[src/rtl/clock_set.sv]
// Settable hour/minute/second time-of-day counter driven by a single-clock prescaler tick.
// A four-state set-mode FSM selects a field that single-cycle inc pulses advance modulo its own range.
module clock_set #(
  parameter int CLK_FREQ  = 25_000_000,
  parameter int HOUR_M    = 24,
  parameter int MIN_M     = 60,
  parameter int SEC_M     = 60,
  parameter int HOUR_INIT = 0,
  parameter int MIN_INIT  = 0,
  parameter int SEC_INIT  = 0
) (
  input  logic        clk,
  input  logic        rstn,
  input  logic        en,
  input  logic        mode,
  input  logic        inc,
  output logic [23:0] cur_time,
  output logic [1:0]  field_sel,
  output logic        sec_pulse,
  output logic        day_pulse
);

  localparam int PW = (CLK_FREQ > 1) ? $clog2(CLK_FREQ) : 1;
  localparam logic [PW-1:0] PRESC_LAST = PW'(CLK_FREQ - 1);

  localparam logic [7:0] HOUR_LAST = 8'(HOUR_M - 1);
  localparam logic [7:0] MIN_LAST  = 8'(MIN_M - 1);
  localparam logic [7:0] SEC_LAST  = 8'(SEC_M - 1);
  localparam logic [7:0] HOUR_RST  = 8'(HOUR_INIT);
  localparam logic [7:0] MIN_RST   = 8'(MIN_INIT);
  localparam logic [7:0] SEC_RST   = 8'(SEC_INIT);

  typedef enum logic [1:0] {
    ST_RUN      = 2'd0,
    ST_SET_HOUR = 2'd1,
    ST_SET_MIN  = 2'd2,
    ST_SET_SEC  = 2'd3
  } state_e;

  state_e         state_q, state_d;
  logic [PW-1:0]  presc_q, presc_d;
  logic [7:0]     hour_q, hour_d;
  logic [7:0]     min_q, min_d;
  logic [7:0]     sec_q, sec_d;
  logic           sec_pulse_q, sec_pulse_d;
  logic           day_pulse_q, day_pulse_d;

  logic run, set_hour, set_min, set_sec;
  logic tick, sec_wrap, min_wrap, hour_wrap, inc_act;

  // Modulo increment of one time field; last is the field's final legal value.
  function automatic logic [7:0] wrap_inc(input logic [7:0] v, input logic [7:0] last);
    return (v == last) ? 8'd0 : v + 8'd1;
  endfunction

  // FSM state register
  always_ff @(posedge clk or negedge rstn) begin
    if (!rstn) state_q <= ST_RUN;
    else       state_q <= state_d;
  end

  // FSM next state: mode cycles RUN -> HOUR -> MIN -> SEC -> RUN
  always_comb begin
    state_d = state_q;
    if (mode) begin
      unique case (state_q)
        ST_RUN:      state_d = ST_SET_HOUR;
        ST_SET_HOUR: state_d = ST_SET_MIN;
        ST_SET_MIN:  state_d = ST_SET_SEC;
        ST_SET_SEC:  state_d = ST_RUN;
        default:     state_d = ST_RUN;
      endcase
    end
  end

  // FSM outputs
  always_comb begin
    run       = (state_q == ST_RUN);
    set_hour  = (state_q == ST_SET_HOUR);
    set_min   = (state_q == ST_SET_MIN);
    set_sec   = (state_q == ST_SET_SEC);
    field_sel = state_q;
  end

  assign tick      = run & en & (presc_q == PRESC_LAST);
  assign sec_wrap  = (sec_q == SEC_LAST);
  assign min_wrap  = (min_q == MIN_LAST);
  assign hour_wrap = (hour_q == HOUR_LAST);
  // mode has priority over a coincident inc
  assign inc_act   = inc & ~mode;

  always_comb begin
    presc_d = presc_q;
    if (run && en)
      presc_d = tick ? '0 : presc_q + 1'b1;
    else if (set_sec && mode)
      presc_d = '0;
  end

  // All carries resolve on the same edge; set-mode increments never carry.
  always_comb begin
    hour_d      = hour_q;
    min_d       = min_q;
    sec_d       = sec_q;
    sec_pulse_d = tick;
    day_pulse_d = tick & sec_wrap & min_wrap & hour_wrap;
    if (tick) begin
      sec_d = wrap_inc(sec_q, SEC_LAST);
      if (sec_wrap) begin
        min_d = wrap_inc(min_q, MIN_LAST);
        if (min_wrap) hour_d = wrap_inc(hour_q, HOUR_LAST);
      end
    end else if (inc_act) begin
      if (set_hour) hour_d = wrap_inc(hour_q, HOUR_LAST);
      if (set_min)  min_d  = wrap_inc(min_q, MIN_LAST);
      if (set_sec)  sec_d  = wrap_inc(sec_q, SEC_LAST);
    end
  end

  always_ff @(posedge clk or negedge rstn) begin
    if (!rstn) begin
      presc_q     <= '0;
      hour_q      <= HOUR_RST;
      min_q       <= MIN_RST;
      sec_q       <= SEC_RST;
      sec_pulse_q <= 1'b0;
      day_pulse_q <= 1'b0;
    end else begin
      presc_q     <= presc_d;
      hour_q      <= hour_d;
      min_q       <= min_d;
      sec_q       <= sec_d;
      sec_pulse_q <= sec_pulse_d;
      day_pulse_q <= day_pulse_d;
    end
  end

  assign cur_time  = {hour_q, min_q, sec_q};
  assign sec_pulse = sec_pulse_q;
  assign day_pulse = day_pulse_q;

endmodule

[config.mk]
export PLATFORM = asap7
export DESIGN_NAME = clock_set
export DESIGN_NICKNAME = d
export VERILOG_FILES = /design/src/rtl/clock_set.sv
export SDC_FILE = /design/constraint.sdc
export NUM_CORES = 1
export LEC_CHECK = 0
export BUFFER_PORTS_ARGS = -buffer_cell BUFx3_ASAP7_75t_R
export CORE_MARGIN = 1
export CORE_UTILIZATION = 54
export CORNER = BC
export CTS_CLUSTER_DIAMETER = 40
export DETAILED_ROUTE_END_ITERATION = 8
export GPL_ROUTABILITY_DRIVEN = 0
export HOLD_SLACK_MARGIN = 2.0
export PLACE_DENSITY = 0.78
export SYNTH_ARGS = -nofsm -noshare
export SYNTH_HDL_FRONTEND = slang
export SYNTH_SLANG_ARGS = --single-unit
[constraint.sdc]
# times in ps, capacitances in fF
create_clock -name clk -period 244 [get_ports clk]
set_input_delay 61 -clock clk [delete_from_list [all_inputs] [get_ports clk]]
set_output_delay 61 -clock clk [all_outputs]
set_load 5 [all_outputs]
==> run metrics, run 1 <==
outcome=completed; Buf+Inv Stages, Crit Path=0; CP Capture Type=flop; final wirelength=~800 um; Leak Pwr=a little under 30 nW; post-route ant nets=0; DP Area=53.3 um^2; average wire per standard cell=1.67 um; Avg Inst Size Synth=0.144 um^2; FP Rows=32; final instance area=54.1 um^2; crit share post-route=0.994; Clock Latency Late Sink=43 ps; Hold Vio Cnt, Final=0; routed vias=about 3200; r2r startpoint=presc_q[21]; M3 wire length=420 um; leading post-synthesis cells by cell area=DFFASRHQNx1, OR3x1, AO21x1; total power=roughly 1.3 mW; number of port buffers=32; first-pass GRT wire length=1380 um; worst r2r path cells=6; crit-path cells=OR3x1, OR5x1, OR5x2, OA31x2, OR3x1, XNOR2x2; most frequent CP cell=OR3x1; GR Overflow Total=0; Reg clk slew, reported paths=36 ps; max-cap viol count=0; WP data required=roughly 270 ps; core area=77.0 um^2; n_diodes=0; NumNets Final=between 400 and 500; Clock Root Buffer=BUFx2; area leader, netlist=DFFASRHQNx1; WP depth=6; DRC violations left=0; die area=120 um^2; clock tree sinks=53; Post-CTS Hold Fix Bufs=0; synth warn=1; Non-Filler Instances=494; RSZ-0062 raised after global routing=true; fraction of layout cells with a size suffix above 1=0.321; Crit Path Category=flop to flop; I/O Pins=33; H-tree depth=2; Post-synth ARST share=1.00; setup slack, reg-to-reg=1 ps; Mapped Cells=300; Cells after DPL=between 400 and 500; register bit count reported by yosys=53; largest fanout on the critical path=8; peak supply drop=6170 uV; Top Family by Delay on Critical Path=simple AND/OR/NAND/NOR gates; WL M2=307 um; sequential fraction of the synthesis area=0.465; area added between synthesis and finish=25.3%; Total GRT Usage=0.0864; Final Skew=4.71 ps; endpoints failing setup=0; top_reg_cell synth=DFFASRHQNx1; Yosys top cell area share=0.465; Die W=10.9 um; vias per cell=6.54; M4 wire length=78 um; Max clock buf depth=2; CTS tree=built; vias in the first global route=about 3000; Rel. slew slack=0.568; Final Max Slew Viols=0; Worst-Margin Slew=138 ps; Starting Density=0.561; largest net degree at the start of global routing=54; RR Endpoint=hour_q[2]; CP arrival=274 ps; Max Fclk=around 4000 MHz; Setup TNS=0 ps; Synth cell types=29; Setup crit start kind=flop; Hold Path Class=primary input to async pin; synthesized area=43.2 um^2; pwr/cell area=23400 nW/um^2; drt first-iter violations=84; drt pass-1 iters=3; Die Y=10.9 um; number of buffers created by CTS=5; Fin Hold WS=22.0 ps; CP peak stage delay=50 ps; slowest CP cell=DFFASRHQNx1; Final min period=243 ps; Detailed Place HPWL=about 640 um
-- synthesized netlist by cell type (2+ instances only) --
master / number
OA21x2: 15
DFFASRHQNx1: 53
BUFx6f: 3
AO32x1: 3
AND3x1: 4
OAI21x1: 17
OA211x2: 2
OR2x2: 10
OR4x1: 17
INVx1: 40
XNOR2x1: 4
NAND2x1: 10
NOR2x1: 9
OR3x1: 30
NOR3x1: 2
AOI21x1: 10
NAND3x1: 2
AO21x1: 26
OR5x1: 9
BUFx2: 7
AND2x2: 12
XNOR2x2: 8
-- logic make-up after synthesis --
| family | after synthesis | synth area share |
|---|---|---|
| buf+inv | 50 | 0.0624 |
| compound gates | 76 | 0.186 |
| other cells | 1 | 0.00101 |
| flops | 53 | 0.465 |
| simple gates | 108 | 0.240 |
| xor+xnor | 12 | 0.0459 |
-- cells in the final DEF (no fill, tap or decap), types with 2 or more instances in the layout --
master | Yosys | routed
BUFx3 | 0 | 79
DFFASRHQNx1 | 53 | 53
TIEHIx1 | 1 | 53
INVx1 | 40 | 40
OR3x1 | 30 | 30
AO21x1 | 26 | 26
OR4x1 | 17 | 17
OAI21x1 | 17 | 17
OA21x2 | 15 | 15
AND2x2 | 12 | 11
OR2x2 | 10 | 10
NAND2x1 | 10 | 10
AOI21x1 | 10 | 10
NOR2x1 | 9 | 9
OR5x1 | 9 | 8
XNOR2x2 | 8 | 8
BUFx2 | 7 | 6
AND3x1 | 4 | 4
XNOR2x1 | 4 | 4
AO32x1 | 3 | 3
NAND3x1 | 2 | 2
NOR3x1 | 2 | 2
AND2x4 | 1 | 2
OA211x2 | 2 | 2
INVx4 | 0 | 2
-- sequential cells by signal, indices dropped and copies added (netlist names) --
register / cells
field_sel: 2
min_q: 8
sec_pulse: 1
presc_q: 25
sec_q: 8
day_pulse: 1
hour_q: 8
-- layer usage --
metal,global-route usage,vias to the layer above,part of all wire
M5,0.0179,0,0.018
M4,0.0163,20,0.095
M1,-,1241,-
M7,0,-,0
M6,0,0,0
M3,0.180,212,0.51
M2,0.206,1759,0.37
-- layout make-up --
| cell class | instances | area (um^2) |
|---|---|---|
| clock buffers | 6 | 0.437 |
| multi-input cells | 196 | 20.4 |
| clock inverters | 2 | 0.175 |
| inverters | 40 | 1.75 |
| repair buffers | 80 | 7.06 |
| tie cells | 53 | 2.32 |
| well taps | 64 | 1.87 |
| flip-flops and latches | 53 | 20.1 |
| fillers | 429 | 22.8 |
-- power by group --
part | leakage [nW] | switching [mW] | total [mW] | internal [mW]
Combinational | 23.2 | 0.367 | 0.686 | 0.320
Sequential | 5.73 | 0.0694 | 0.433 | 0.364
Clock | 0.391 | 0.108 | 0.148 | 0.0393
Total | 29.4 | 0.544 | 1.27 | 0.723
-- worst reg2reg max path, stage by stage (launching register included) --
cell and delay, ps:
DFFASRHQNx1 50, OR3x1 27, OR5x1 27, OR5x2 49
OA31x2 30, OR3x1 27, XNOR2x2 22
-- repair_timing --
item / 4_1_cts / 5_1_grt
endpoints found under the hold margin: 0 / 0
endpoints found under the setup margin: 8 / 13
pin swaps: 1 / 4
resized for setup: 1 / 1
setup buffers: 1 / 1
-- worst max path at each step --
stage / startpoint / endpoint / slack [ps]
2_1_floorplan: presc_q[0] / hour_q[2] / -12
3_5_place_dp: en / min_q[3] / -14
3_3_place_gp: en / hour_q[2] / -11
4_1_cts: presc_q[4] / min_q[3] / 0.1
5_1_grt: presc_q[21] / min_q[3] / -4
6_report: presc_q[21] / hour_q[2] / 1
-- per-stage QoR --
stage | worst slack (ps) | util
floorplan | -11.8 | -
global placement | -10.9 | 0.692
detailed placement | -14.1 | 0.692
CTS | 0.109 | 0.701
global route | -3.58 | 0.703
finish | 1.47 | 0.703
Note: power is estimated with default switching activity, not from simulation.
==> inputs of run 2 (changes only) <==
--- a/config.mk
+++ b/config.mk
@@ -5,15 +5,16 @@
 export SDC_FILE = /design/constraint.sdc
 export NUM_CORES = 1
 export LEC_CHECK = 0
+export ABC_AREA = 1
 export BUFFER_PORTS_ARGS = -buffer_cell BUFx3_ASAP7_75t_R
 export CORE_MARGIN = 1
-export CORE_UTILIZATION = 54
+export CORE_UTILIZATION = 55
 export CORNER = BC
 export CTS_CLUSTER_DIAMETER = 40
 export DETAILED_ROUTE_END_ITERATION = 8
 export GPL_ROUTABILITY_DRIVEN = 0
 export HOLD_SLACK_MARGIN = 2.0
-export PLACE_DENSITY = 0.78
+export PLACE_DENSITY = 0.79
 export SYNTH_ARGS = -nofsm -noshare
 export SYNTH_HDL_FRONTEND = slang
 export SYNTH_SLANG_ARGS = --single-unit
==> run 2 against run 1 <==
Effect of this change: die area is 19% higher; synthesized cell count increased by 37%; sequential power shrank 4.8%; clock skew grew 0.27 ps; setup slack better by 12 ps; global-route usage up 0.14 points; non-clock buffer count is 31 lower; register-to-register slack better by 12 ps; highest routed layer unchanged.
==> run metrics, run 2 <==
DRC violations left=0; Final Skew=4.98 ps; sequential fraction of the synthesis area=0.371; NumNets Final=516; vias per cell=6.28; combinational family with the most area after synthesis=simple AND/OR/NAND/NOR gates; drt first-iter violations=75; Clock Root Buffer=BUFx2; area leader, netlist=DFFASRHQNx1; fraction of layout cells with a size suffix above 1=0.258; endpoints failing setup=0; Die W=11.9 um; max FFs per register=25; Max Fclk=4330 MHz; Hold Path Class=primary input to async pin; Final Max Slew Viols=0; Crit Path Category=flop to flop; Die Y=11.9 um; CTS tree=built; H-tree depth=2; final instance area=62.9 um^2; worst r2r path cells=8; average wire per standard cell=1.63 um; die area=142 um^2; Rel. slew slack=0.575; top_reg_cell synth=DFFASRHQNx1; # resized after CTS=0; most flop-heavy register=presc_q; clock tree sinks=53; final wirelength=953 um; synth warn=1; Max clock buf depth=2; FP Rows=36; Register Area=20.1 um^2; commonest non-fill, non-tap cell in the layout=NAND2x1; routed vias=3667; Hold Vio Cnt, Final=0; Total GRT Usage=0.0878; I/O Pins=33; outcome=completed; CP Capture Type=flop; register bit count reported by yosys=53; area added between synthesis and finish=16.1%; most frequent cells in the layout=NAND2x1, INVx1, DFFASRHQNx1, TIEHIx1, BUFx3; largest fanout on the critical path=7; Final min period=231 ps; postcts setup bufs=0; post-route ant nets=0; crit-path cells=NOR2x2, NAND2x1, NOR2x1, NAND2x1, NOR3x1, AOI21x1, NAND2x1, NAND2x1; Setup crit start kind=flop; max-cap viol count=0; Leak Pwr=33.6 nW; leading post-synthesis cells by cell area=DFFASRHQNx1, NAND2x1, XOR2x2; Worst-Margin Slew=136 ps; CP arrival=261 ps; xor/xnor share of the synthesized area=0.0741; DP Area=62.2 um^2; peak supply drop=7420 uV; synthesized-area fraction occupied by adder cells=0; n_diodes=0; first-pass GRT wire length=1600 um; Starting Density=0.564; Reg clk slew, reported paths=between 30 and 40 ps; number of port buffers=32; crit share post-route=0.946; GR Overflow Total=0; drt pass-1 iters=5; Multi-input gate area=30.3 um^2; Setup TNS=0 ps; Post-synth ARST share=1.00; most frequent cell after synthesis=NAND2x1; Mapped Cells=approximately 400; WP data required=274 ps; CP peak stage delay=62 ps; Fillers=553; Synth top cells by count=NAND2x1, INVx1, DFFASRHQNx1, NOR2x1, XOR2x2; post-synthesis compound-gate area fraction=0.140; slowest CP cell=DFFASRHQNx1; fraction of the mapped netlist area in simple logic gates=0.346; largest net degree at the start of global routing=54; most frequent CP cell=NAND2x1; pwr/cell area=20000 nW/um^2; Yosys top cell area share=0.371; Synth cell types=32; Clock Latency Late Sink=44 ps; number of buffers created by CTS=5; RSZ-0062 raised after global routing=false; core area=96.1 um^2; vias in the first global route=3505; Post-CTS Hold Fix Bufs=0; Avg Inst Size Synth=between 0.1 and 0.15 um^2; synthesized area=approximately 54 um^2; Detailed Place HPWL=752 um
==> run 2: changes by cell type in the layout (fill, tap and decap cells not counted), sizes merged, moves of 23 or more <==
cell,previous run,this run
BUF,86,55
INV,42,66
NAND2,10,84
NOR2,9,47
OR3,30,0
XOR2,0,23
==> run 2: where the power goes <==
part / internal, mW / switching (mW) / leakage (nW)
sequential: 0.324 / 0.0877 / 5.58
clock: 0.0523 / 0.111 / 0.484
combinational: 0.299 / 0.386 / 27.5
total: 0.675 / 0.585 / 33.6
==> run 2: worst paths after layout <==
check                                start      endpoint  slack, ps
worst max-delay path            presc_q[0]     hour_q[6]         13
worst min-delay path                  rstn   presc_q[22]         30
worst max register to register  presc_q[0]     hour_q[6]         13
worst min register to register    sec_q[1]      sec_q[1]         42
max in group asynchronous             rstn      sec_q[6]        180
min in group clk                      mode  field_sel[1]         31
==> run 2: logic make-up (layout without fill, tap and decap cells) <==
kind of cell    count (synthesis)  in the layout
simple gates                  193            193
other cells                     1             53
buf+inv                        72            121
flops                          53             53
compound gates                 67             67
xor+xnor                       25             25
==> run 2: stage by stage <==
stage	power (mW)	worst slack, ps	hold slack (ps)	util	std cells
after floorplan	0.945	19.6	40.2	-	463
after global placement	1.09	25.7	41.7	0.647	576
after global routing	1.30	5.10	25.5	0.654	584
after detailed placement	1.11	20.8	42.1	0.647	576
after CTS	1.26	14.6	29.3	0.654	584
final	1.26	13.1	29.6	0.654	584
==> run 2: final cells by class <==
class	instances	area share
Inverter	64	0.0476
Multi-Input combinational cell	285	0.482
Clock inverter	2	0.00255
Tie cell	53	0.0369
Sequential cell	53	0.320
Timing Repair Buffer	49	0.0691
Tap cell	72	0.0334
Clock buffer	6	0.00858
==> run 2: routing by layer <==
metal,track usage,wire [um]
M2,0.193,355
M3,0.191,502
M4,0.0205,71
M5,0.0219,23
M6,0,0
M7,0,0
==> run 2: critical path, delay by kind of cell, from the launching register on <==
family	cells	cell delay [ps]
AOI/OAI and AO/OA	1	35
DFF	1	62
and+or+nand+nor	7	119
==> inputs of run 3 (changes only) <==
--- a/config.mk
+++ b/config.mk
@@ -6,7 +6,7 @@
 export NUM_CORES = 1
 export LEC_CHECK = 0
 export ABC_AREA = 1
-export BUFFER_PORTS_ARGS = -buffer_cell BUFx3_ASAP7_75t_R
+export BUFFER_PORTS_ARGS = -buffer_cell BUFx2_ASAP7_75t_R
 export CORE_MARGIN = 1
 export CORE_UTILIZATION = 55
 export CORNER = BC
==> run 3 against run 2 <==
Effect of this change: die area unchanged; clock skew grew 0.47 ps; utilization decreased by 0.33 points; wire length is 4.0% lower; critical path type unchanged; first-iteration DRC count decreased by 20%; power shrank 1.7%; non-clock buffer count did not move; maximum frequency shrank 1.0%; largest power group unchanged.
==> run metrics, run 3 (same netlist as run 2, synthesis figures left out) <==
largest fanout on the critical path=7; internal power=0.661 mW; endpoints failing setup=0; post-route ant nets=0; Final Max Slew Viols=0; FP Rows=36; CP arrival=263 ps; CTS tree=built; routed vias=3643; Non-Filler Instances=584; Buf+Inv Stages, Crit Path=0; Starting Density=0.564; pwr/cell area=19800 nW/um^2; Setup crit start=presc_q[0]; fraction of layout cells with a size suffix above 1=0.258; Clock Latency Late Sink=44 ps; final instance area=62.5 um^2; Comb pwr share=0.526; vias in the first global route=3474; Post-CTS Hold Fix Bufs=0; Setup TNS=0 ps; Detailed Place HPWL=752 um; Register Area=about 20 um^2; DRC violations left=0; crit share post-route=0.956; crit-path cells=NOR2x2, NAND2x1, NOR2x1, NAND2x1, NOR3x1, AOI21x1, NAND2x1, NAND2x1; NumNets Final=roughly 520; largest net degree at the start of global routing=28; max FFs per register=25; Fin Hold WS=24.0 ps; Max clock buf depth=2; peak supply drop=a little under 9000 uV; Final WS setup=10.7 ps; most frequent CP cell=NAND2x1; Net Switching=0.577 mW; drt first-iter violations=60; clock tree sinks=53; vias per cell=6.24; final wirelength=915 um; setup slack, reg-to-reg=11 ps; RR Endpoint=hour_q[4]; clock share of power=0.141; I/O Pins=33; Die Y=roughly 12 um; Rel. slew slack=0.691; RSZ-0062 raised after global routing=false; die area=about 140 um^2; H-tree depth=2; Fillers=511; Finished Core Util=0.651; Final Skew=5.45 ps; number of buffers created by CTS=5; most flop-heavy register=presc_q; CP Capture Type=flop; first-pass GRT wire length=1560 um; CP peak stage delay=~60 ps; slowest CP cell=DFFASRHQNx1; Hold Path Class=primary input to async pin; drt pass-1 iters=2; number of port buffers=32; Max Fclk=4290 MHz; average wire per standard cell=1.57 um; Worst-Margin Slew=between 90 and 100 ps; Cells after DPL=between 500 and 600; Final min period=between 200 and 250 ps; Multi-input gate area=30.3 um^2; Crit Path Category=flop to flop; worst r2r path cells=8; most frequent cells in the layout=NAND2x1, INVx1, DFFASRHQNx1, TIEHIx1, NOR2x1; Sequential Power Share=0.333; Setup crit start kind=flop; r2r startpoint=presc_q[0]; n_diodes=0; outcome=completed; area added between synthesis and finish=15.5%; Total GRT Usage=0.0843; Hold Vio Cnt, Final=0; pre-CTS WS=18.1 ps; Die W=11.9 um; GR Overflow Total=0; Top Family by Delay on Critical Path=simple AND/OR/NAND/NOR gates; core area=96.1 um^2; max-cap viol count=0; commonest non-fill, non-tap cell in the layout=NAND2x1; Leak Pwr=33.0 nW; DP Area=approximately 62 um^2; switch share=0.466; Clock Root Buffer=BUFx2; Reg clk slew, reported paths=38 ps; total power=around 1.2 mW; postcts setup bufs=0; WP data required=274 ps; # resized after CTS=0
==> run 3: final cells by class <==
class	count	area share
Timing Repair Buffer	49	0.0630
Tie cell	53	0.0371
Inverter	64	0.0478
Clock buffer	6	0.00956
Sequential cell	53	0.321
Multi-Input combinational cell	285	0.485
Tap cell	72	0.0336
Clock inverter	2	0.00303
==> run 3: per-layer routing <==
layer | global-route usage | wire (um) | share of wire
M3 | 0.178 | 472 | 0.52
M5 | 0.0189 | 21 | 0.023
M6 | 0 | 0 | 0
M2 | 0.195 | 350 | 0.38
M4 | 0.0182 | 70 | 0.077
M7 | 0 | 0 | 0
==> run 3: worst max-delay path by stage <==
stage | endpoint | cells past startpoint
2_1_floorplan | presc_q[6] | 8
3_3_place_gp | hour_q[4] | 8
3_5_place_dp | hour_q[6] | 8
4_1_cts | hour_q[6] | 8
5_1_grt | hour_q[4] | 8
6_report | hour_q[4] | 8
==> run 3: power by group through the flow <==
stage | logic (mW) | registers [mW] | clock network, mW
6_report | 0.652 | 0.412 | 0.175
5_1_grt | 0.680 | 0.418 | 0.184
2_1_floorplan | 0.539 | 0.406 | 0
3_5_place_dp | 0.654 | 0.420 | 0
4_1_cts | 0.656 | 0.412 | 0.178
3_3_place_gp | 0.647 | 0.418 | 0
